--- config.mk ---
export PLATFORM = asap7
export DESIGN_NAME = control_unit
export DESIGN_NICKNAME = d
export VERILOG_FILES = /design/src/rtl/cpu_ctrl_pkg.sv /design/src/rtl/alu_control.sv /design/src/rtl/control_unit.sv
export SDC_FILE = /design/constraint.sdc
export NUM_CORES = 1
export LEC_CHECK = 0
export BUFFER_PORTS_ARGS = -buffer_cell BUFx2_ASAP7_75t_R
export CAP_MARGIN = 20
export CORE_MARGIN = 2
export CORE_UTILIZATION = 40
export CORNER = TC
export DETAILED_ROUTE_END_ITERATION = 7
export PLACE_DENSITY = 0.66
export SLEW_MARGIN = 20
export SYNTH_ARGS = -nofsm -noshare
export SYNTH_HDL_FRONTEND = slang
export SYNTH_SLANG_ARGS = --single-unit
--- constraint.sdc ---
# times in ps, capacitances in fF
create_clock -name clock -period 276 [get_ports clock]
set_input_delay 55.2 -clock clock [delete_from_list [all_inputs] [get_ports clock]]
set_output_delay 55.2 -clock clock [all_outputs]
set_load 1 [all_outputs]
--- src/rtl/cpu_ctrl_pkg.sv ---
// Shared encodings for the multicycle CPU control path: FSM states, opcode and
// funct constants, and the ALUOp / PCSource / ALUSrcB select codes.
package cpu_ctrl_pkg;

  localparam int unsigned STATE_W  = 4;
  localparam int unsigned OP_W     = 6;
  localparam int unsigned FUNCT_W  = 6;
  localparam int unsigned ALUOP_W  = 3;
  localparam int unsigned PCSRC_W  = 2;
  localparam int unsigned SRCB_W   = 2;

  typedef enum logic [STATE_W-1:0] {
    ST_RST        = 4'd0,
    ST_FETCH      = 4'd1,
    ST_FETCH_WAIT = 4'd2,
    ST_DECODE     = 4'd3,
    ST_R_EXEC     = 4'd4,
    ST_R_WB       = 4'd5,
    ST_ADDI_EXEC  = 4'd6,
    ST_ADDI_WB    = 4'd7,
    ST_MEM_ADDR   = 4'd8,
    ST_LW_READ    = 4'd9,
    ST_LW_WAIT    = 4'd10,
    ST_LW_WB      = 4'd11,
    ST_SW_WRITE   = 4'd12,
    ST_BRANCH     = 4'd13,
    ST_JUMP       = 4'd14,
    ST_HALT       = 4'd15
  } state_t;

  // Opcodes (IR[31:26])
  localparam logic [OP_W-1:0] OP_RTYPE = 6'h00;
  localparam logic [OP_W-1:0] OP_J     = 6'h02;
  localparam logic [OP_W-1:0] OP_BEQ   = 6'h04;
  localparam logic [OP_W-1:0] OP_BNE   = 6'h05;
  localparam logic [OP_W-1:0] OP_ADDI  = 6'h08;
  localparam logic [OP_W-1:0] OP_LW    = 6'h23;
  localparam logic [OP_W-1:0] OP_SW    = 6'h2B;

  // R-type funct field (IR[5:0])
  localparam logic [FUNCT_W-1:0] FN_ADD = 6'h20;
  localparam logic [FUNCT_W-1:0] FN_SUB = 6'h22;
  localparam logic [FUNCT_W-1:0] FN_AND = 6'h24;
  localparam logic [FUNCT_W-1:0] FN_XOR = 6'h26;

  // ALU operation codes
  localparam logic [ALUOP_W-1:0] ALU_ADD = 3'b001;
  localparam logic [ALUOP_W-1:0] ALU_SUB = 3'b010;
  localparam logic [ALUOP_W-1:0] ALU_AND = 3'b011;
  localparam logic [ALUOP_W-1:0] ALU_XOR = 3'b101;

  // PC source mux
  localparam logic [PCSRC_W-1:0] PCSRC_ALU    = 2'b00;
  localparam logic [PCSRC_W-1:0] PCSRC_ALUOUT = 2'b01;
  localparam logic [PCSRC_W-1:0] PCSRC_JUMP   = 2'b10;

  // ALU B operand mux
  localparam logic [SRCB_W-1:0] SRCB_B      = 2'b00;
  localparam logic [SRCB_W-1:0] SRCB_FOUR   = 2'b01;
  localparam logic [SRCB_W-1:0] SRCB_IMM    = 2'b10;
  localparam logic [SRCB_W-1:0] SRCB_IMM_SH = 2'b11;

endpackage

--- src/rtl/alu_control.sv ---
// ALU operation decoder: maps (FSM state, funct) to ALUOp and flags funct
// encodings outside the supported R-type subset. Purely combinational.
//   state         - current control FSM state
//   funct         - IR[5:0]
//   alu_op        - ALU operation for this state
//   funct_illegal - funct is not add/sub/and/xor
module alu_control
  import cpu_ctrl_pkg::*;
(
  input  state_t             state,
  input  logic [5:0]         funct,
  output logic [2:0]         alu_op,
  output logic               funct_illegal
);

  logic [ALUOP_W-1:0] rtype_op;

  // Decode funct independently of state so DECODE can use the illegal flag
  always_comb begin
    rtype_op      = ALU_ADD;
    funct_illegal = 1'b1;
    case (funct)
      FN_ADD: begin rtype_op = ALU_ADD; funct_illegal = 1'b0; end
      FN_SUB: begin rtype_op = ALU_SUB; funct_illegal = 1'b0; end
      FN_AND: begin rtype_op = ALU_AND; funct_illegal = 1'b0; end
      FN_XOR: begin rtype_op = ALU_XOR; funct_illegal = 1'b0; end
      default: ;
    endcase
  end

  // Only R_EXEC follows funct; branches compare by subtraction; all else adds
  always_comb begin
    alu_op = ALU_ADD;
    if (state == ST_R_EXEC) begin
      alu_op = rtype_op;
    end else if (state == ST_BRANCH) begin
      alu_op = ALU_SUB;
    end
  end

endmodule

--- src/rtl/control_unit.sv ---
// Multicycle CPU control FSM. Sequences PC, memory, IR, register file, A/B,
// MDR and ALUOut enables and all datapath mux selects for the add/sub/and/xor,
// addi, lw, sw, beq, bne and j subset; any other encoding halts.
//   clock, reset (async, active-low)
//   OPCODE, FUNCT - instruction fields from IR; zero - ALU zero flag
//   PCWrite/PCSource, IorD, MemWrite, IRWrite, MDRWrite, ABWrite, ALUOutWrite,
//   RegWrite, RegDst, MemtoReg, ALUSrcA, ALUSrcB, ALUOp - datapath controls
//   halted - machine is in HALT
module control_unit
  import cpu_ctrl_pkg::*;
(
  input  logic       clock,
  input  logic       reset,
  input  logic [5:0] OPCODE,
  input  logic [5:0] FUNCT,
  input  logic       zero,
  output logic       PCWrite,
  output logic [1:0] PCSource,
  output logic       IorD,
  output logic       MemWrite,
  output logic       IRWrite,
  output logic       MDRWrite,
  output logic       ABWrite,
  output logic       ALUOutWrite,
  output logic       RegWrite,
  output logic       RegDst,
  output logic       MemtoReg,
  output logic       ALUSrcA,
  output logic [1:0] ALUSrcB,
  output logic [2:0] ALUOp,
  output logic       halted
);

  state_t state_q, state_d;
  // Instruction flavour captured in DECODE so later states never look at IR
  logic   is_bne_q, is_bne_d;
  logic   is_sw_q,  is_sw_d;
  logic   funct_illegal;

  alu_control u_alu_control (
    .state         (state_q),
    .funct         (FUNCT),
    .alu_op        (ALUOp),
    .funct_illegal (funct_illegal)
  );

  // State and decode-flag registers
  always_ff @(posedge clock or negedge reset) begin
    if (!reset) begin
      state_q  <= ST_RST;
      is_bne_q <= 1'b0;
      is_sw_q  <= 1'b0;
    end else begin
      state_q  <= state_d;
      is_bne_q <= is_bne_d;
      is_sw_q  <= is_sw_d;
    end
  end

  // Next state and Moore outputs; PCWrite in BRANCH also follows zero
  always_comb begin
    state_d     = state_q;
    is_bne_d    = is_bne_q;
    is_sw_d     = is_sw_q;
    PCWrite     = 1'b0;
    PCSource    = PCSRC_ALU;
    IorD        = 1'b0;
    MemWrite    = 1'b0;
    IRWrite     = 1'b0;
    MDRWrite    = 1'b0;
    ABWrite     = 1'b0;
    ALUOutWrite = 1'b0;
    RegWrite    = 1'b0;
    RegDst      = 1'b0;
    MemtoReg    = 1'b0;
    ALUSrcA     = 1'b0;
    ALUSrcB     = SRCB_B;
    halted      = 1'b0;

    case (state_q)
      ST_RST: begin
        state_d = ST_FETCH;
      end
      ST_FETCH: begin
        ALUSrcB = SRCB_FOUR;
        state_d = ST_FETCH_WAIT;
      end
      ST_FETCH_WAIT: begin
        ALUSrcB  = SRCB_FOUR;
        IRWrite  = 1'b1;
        PCWrite  = 1'b1;
        PCSource = PCSRC_ALU;
        state_d  = ST_DECODE;
      end
      ST_DECODE: begin
        ALUSrcB     = SRCB_IMM_SH;
        ABWrite     = 1'b1;
        ALUOutWrite = 1'b1;
        is_bne_d    = (OPCODE == OP_BNE);
        is_sw_d     = (OPCODE == OP_SW);
        case (OPCODE)
          OP_RTYPE:     state_d = funct_illegal ? ST_HALT : ST_R_EXEC;
          OP_ADDI:      state_d = ST_ADDI_EXEC;
          OP_LW, OP_SW: state_d = ST_MEM_ADDR;
          OP_BEQ, OP_BNE: state_d = ST_BRANCH;
          OP_J:         state_d = ST_JUMP;
          default:      state_d = ST_HALT;
        endcase
      end
      ST_R_EXEC: begin
        ALUSrcA     = 1'b1;
        ALUSrcB     = SRCB_B;
        ALUOutWrite = 1'b1;
        state_d     = ST_R_WB;
      end
      ST_R_WB: begin
        RegWrite = 1'b1;
        RegDst   = 1'b1;
        state_d  = ST_FETCH;
      end
      ST_ADDI_EXEC: begin
        ALUSrcA     = 1'b1;
        ALUSrcB     = SRCB_IMM;
        ALUOutWrite = 1'b1;
        state_d     = ST_ADDI_WB;
      end
      ST_ADDI_WB: begin
        RegWrite = 1'b1;
        state_d  = ST_FETCH;
      end
      ST_MEM_ADDR: begin
        ALUSrcA     = 1'b1;
        ALUSrcB     = SRCB_IMM;
        ALUOutWrite = 1'b1;
        state_d     = is_sw_q ? ST_SW_WRITE : ST_LW_READ;
      end
      ST_LW_READ: begin
        IorD    = 1'b1;
        state_d = ST_LW_WAIT;
      end
      ST_LW_WAIT: begin
        IorD     = 1'b1;
        MDRWrite = 1'b1;
        state_d  = ST_LW_WB;
      end
      ST_LW_WB: begin
        RegWrite = 1'b1;
        MemtoReg = 1'b1;
        state_d  = ST_FETCH;
      end
      ST_SW_WRITE: begin
        IorD     = 1'b1;
        MemWrite = 1'b1;
        state_d  = ST_FETCH;
      end
      ST_BRANCH: begin
        ALUSrcA  = 1'b1;
        ALUSrcB  = SRCB_B;
        PCSource = PCSRC_ALUOUT;
        PCWrite  = is_bne_q ? ~zero : zero;
        state_d  = ST_FETCH;
      end
      ST_JUMP: begin
        PCSource = PCSRC_JUMP;
        PCWrite  = 1'b1;
        state_d  = ST_FETCH;
      end
      ST_HALT: begin
        halted  = 1'b1;
        state_d = ST_HALT;
      end
      default: begin
        state_d = ST_HALT;
      end
    endcase
  end

endmodule

# Word-level counts from Yosys, hierarchy flattened
# Index checks and enable logic that the tools add are counted.
# W data, S select, Z words.
dict set report op_classes {
  n_eq_ne 25
  n_mux 22
  reduce_logical 13
  bitwise 1
}
# operator count
set ops {}
lappend ops {{$pmux W4 S10} 1}
lappend ops {{$eq A6 B6 Y1 const B} 6}
lappend ops {{$eq A4 B4 Y1 const B} 8}
lappend ops {{$pmux W4 S5} 1}
lappend ops {{$eq A4 B3 Y1 const B} 4}
lappend ops {{$eq A6 B3 Y1 const B} 2}
lappend ops {{$mux W1} 12}
lappend ops {{$reduce_or A4 Y1} 3}
lappend ops {{$reduce_or A2 Y1} 5}
lappend ops {{$pmux W3 S3} 1}
lappend ops {{$eq A4 B2 Y1 const B} 2}
lappend ops {{$reduce_or A7 Y1} 1}
lappend ops {{$eq A6 B2 Y1 const B} 1}
lappend ops {{$eq A6 B4 Y1 const B} 1}
lappend ops {{$logic_not A6 Y1} 1}
lappend ops {{$mux W3} 2}
lappend ops {{$pmux W2 S3} 1}
lappend ops {{$reduce_or A3 Y1} 2}
lappend ops {{$eq A4 B1 Y1 const B} 1}
lappend ops {{$logic_not A4 Y1} 1}
lappend ops {{$mux W4} 1}
lappend ops {{$pmux W2 S2} 1}
lappend ops {{$mux W2} 1}
lappend ops {{$pmux W1 S2} 1}
lappend ops {{$not A1 Y1} 1}
dict set report word_totals {
  regBits 6
  output_inout_bits 19
  wordCells 64
}

# Depth between registers and ports, before layout
dict set report depth {
  depth_word 5
  depth_mapped 6
}

# Modules after synthesis
# From an unflattened synthesis, not the netlist that was laid out.
dict set report unflattened {
  cells_unflattened 106
  hier_area_um2 11.941
}
# mod cells_per_inst area_per_inst_um2 n_inst
set modules_own_cells {}
lappend modules_own_cells {control_unit 88 10.337 1}
lappend modules_own_cells {alu_control 18 1.604 1}

# Least setup slack after synthesis
# No wires, ideal clock.
dict set report synth_timing {
  path_type {register to output}
  from {register state_q[2]}
  to {output ALUOp[0]}
  stages_incl_launch_ff 7
  slack_ps 9.7
  t_arrival_ps 211.1
  t_required_ps 220.8
  n_path_buf 1
  cell_sequence {DFFASRHQNx1 -> BUFx2 -> INVx2 -> AND2x2 -> AND3x1 -> AND3x1 -> NOR2x1}
}
dict set report synth_via {
  elab_chain_len 3
  elab_cells_between_ends 4
  classes_between {eq/ne: 2; mux: 2}
}
# item line_no
set synth_lines {}
lappend synth_lines {{start: declaration} control_unit.sv:34} ;# state_t state_q, state_d;
lappend synth_lines {{start signal: assignment} control_unit.sv:54} ;# state_q <= state_d;
lappend synth_lines {{$eq A4 B4 Y1} alu_control.sv:36} ;# end else if (state == ST_BRANCH) begin
lappend synth_lines {{$mux W2} alu_control.sv:36}
lappend synth_lines {{$mux W3 *} alu_control.sv:34} ;# if (state == ST_R_EXEC) begin
lappend synth_lines {{end: declaration} control_unit.sv:30} ;# output logic [2:0] ALUOp,
# Every way passes the cells marked *; elsewhere a longest branch is shown, timed or not.

# Worst setup path after layout
dict set report layout_timing {
  from {register state_q[1]}
  to {output ALUSrcB[1]}
}
dict set report layout_via {
  elab_chain_len 3
  elab_cells_between_ends 8
  classes_between {eq/ne: 5; mux: 1; reduce/logical: 2}
}
# item line_no
set layout_lines {}
lappend layout_lines {{$eq A4 B2 Y1 (tied with other cells)} control_unit.sv:80} ;# case (state_q)
lappend layout_lines {{$reduce_or A2 Y1 (no source line)} n/a}
lappend layout_lines {{$pmux W2 S3 *} control_unit.sv:80}
lappend layout_lines {{end: declaration} control_unit.sv:29} ;# output logic [1:0] ALUSrcB,
# Marks and branches as above.

==> run summary <==
RR Startpoint: state_q[1]
top-area cell type share of the netlist area: 20.05%
Syn Inst Count: 104
Post-Place Setup Slack: 6.524 ps
Die Y-Extent: 9.325 um
largest net degree at the start of global routing: 11
Total GRT Usage: 4.080%
Ys Warns: 1
row count: 19
f_max: 3330 MHz
count leader, synth: INVx1
setup TNS: -101.5 ps
drt pass-1 iters: 2
WS Path Type: flip-flop to output pin
Syn Std Cell Area: 11.34 um^2
post-synthesis cell type count: 26
Post-CTS Hold Buffers: 0
status: complete, but fails checks
final non-filler cell total: 194
maxcap violations: 0
Routed Antenna Nets: 0
Mapped Avg Cell Area: 0.1091 um^2
Critical Path Fanout Max: 3
Max clock buf depth: 2
max incr delay on CP: 68 ps
DR vias: 1098
Commonest cells post-synth: 16 x INVx1, 14 x AND3x1, 11 x AND2x2, 11 x AO21x1, 6 x DFFASRHQNx1
Max Slew Vio Count: 0
Static Leak: 15.58 nW
vias in the first global route: 1075
WP data arrival: 245 ps
clk slew on worst S/H paths: 12 ps
number of synthesized register bits: 6
VDD IR-drop max: 0.007902 V
Critical Path End Type: output pin
HP Class: primary input to async pin
routability cong.: 0.4974
root buf cell: BUFx2
Final Hold Fails: 0
Initial Util: 42.21%
final antenna diode count: 0
CTS H-tree lvls: 1
post-route cell area: 17.13 um^2
Avg Vias per Cell: 5.660
CORE AREA: 26.87 um^2
failing checks: setup timing
post-synthesis sequential area ratio: 20.05%
crit path time final: 300.3 ps
final core occ: 63.75%
final setup fails: 8
Final Cycle Share: 108.8%
reg2reg setup slack: 18 ps
Port-buffer cells: 33
Slowest-stage cell, CP: DFFASRHQNx1
drt wl/cell: 1.541 um
Reg2Reg Depth: 7
drt total wl: 299 um
startpoint types: flip-flop
RSZ-0062 raised after global routing: true
Layout Nets: 173
Reg2Reg Capture Point: state_q[3]
Pwr Total: 0.3748 mW
hold slack: 12.84 ps
clock sink total: 6
fin worst setup slack: -24.27 ps
Pwr Density: 21880 nW/um^2
area grow syn2layout: 51.03%
post-synth top area cell: DFFASRHQNx1
share of layout cells above drive strength 1: 55.77%
DP HPWL: 255.6 um
Iter 0 DRT Violations: 16
Skew-Pair Late Insertion Delay: 36 ps
dominant synthesized flop cell: DFFASRHQNx1
dpl cells: 182
first-pass GRT wire length: 483 um
Rel. slew slack: 87.29%
CTS tree: built
ranking of synthesized cells by area: DFFASRHQNx1 20%, AND3x1 11%, AND2x2 8.5%
GR Overflow Total: 0
Async SR Flop Fraction: 100.0%
crit-path cells: BUFx3 -> NOR2x2 -> AND2x4 -> AO21x1 -> AND2x2 -> AO21x1 -> BUFx3
CTS buffer count: 3
I/O pins: 34
Post-DP Area: 15.24 um^2
clk_skew: 2.024 ps
die footprint: 86.96 um^2
Slew @ Worst Pin: 40.67 ps
DRC: 0
die width: 9.325 um
worst path required time: 221 ps
## worst max-delay path, delay by kind of cell, from the launching register on
kind	cells	cell delay, ps
DFF	1	68
buffers and inverters	2	46
and+or+nand+nor	3	50
AOI/OAI and AO/OA	2	44
## layout make-up
class,count,area [um^2]
fillers,152,9.739
multi-input cells,73,8.092
repair buffers,50,4.214
flip-flops and latches,6,2.274
well taps,38,1.108
inverters,18,0.9623
tie cells,6,0.2624
clock buffers,3,0.2187
## routing by layer
metal  wire, um  track usage (%)
M5           14            1.498
M6            0                0
M3          152            8.645
M4           26            2.034
M7            0                0
M2          105            7.630
## state kept, by name (all words and copies together) (netlist names)
register and flops:
is_sw_q 1, is_bne_q 1, state_q 4
## worst max path at each step
stage | start | end | cells past startpoint
after floorplan | state_q[2] | ALUOp[0] | 6
after global placement | state_q[0] | PCWrite | 5
after detailed placement | state_q[0] | PCWrite | 5
after CTS | state_q[1] | ALUSrcB[1] | 7
after global routing | state_q[1] | ALUSrcB[1] | 7
final | state_q[1] | ALUSrcB[1] | 7
## placed cells by master (no fill, tap or decap)
cell type     n
AOI211x1      1
AND4x1        2
OAI21x1       1
BUFx2        30
XNOR2x2       2
AND2x2        6
AO32x1        1
TIEHIx1       6
OR3x1         3
AO21x1       11
INVx6         1
AND3x4        2
INVx1        13
NAND2x1       3
BUFx3        19
NOR2x2        2
AND3x1       11
NOR2x1        4
AND2x4        6
DFFASRHQNx1   6
AO221x1       3
AND5x1        1
XOR2x2        2
OR5x1         3
OR2x2         1
BUFx6f        4
INVx4         1
INVx2         2
OA22x2        3
INVx3         1
AND3x2        1
OA21x2        4
## cells by family after synthesis
kind of cell / count (synthesis) / share of synthesized area [%]
compound gates: 24 / 23.39
xor+xnor: 4 / 5.656
flops: 6 / 20.05
buf+inv: 24 / 12.98
other cells: 1 / 0.3856
simple gates: 45 / 37.53
## what timing repair did
action | 4_1_cts | 5_1_grt
setup buffers | 2 | 6
gates cloned | 0 | 1
endpoints found under the setup margin | 13 | 10
resized for setup | 16 | 12
pin swaps | 3 | 4
## where the power goes
| part | internal [mW] | switching, mW |
|---|---|---|
| Combinational | 0.174 | 0.132 |
| Sequential | 0.0408 | 0.00857 |
| Clock | 0.0110 | 0.00862 |
(Power assumes the default switching activity.)
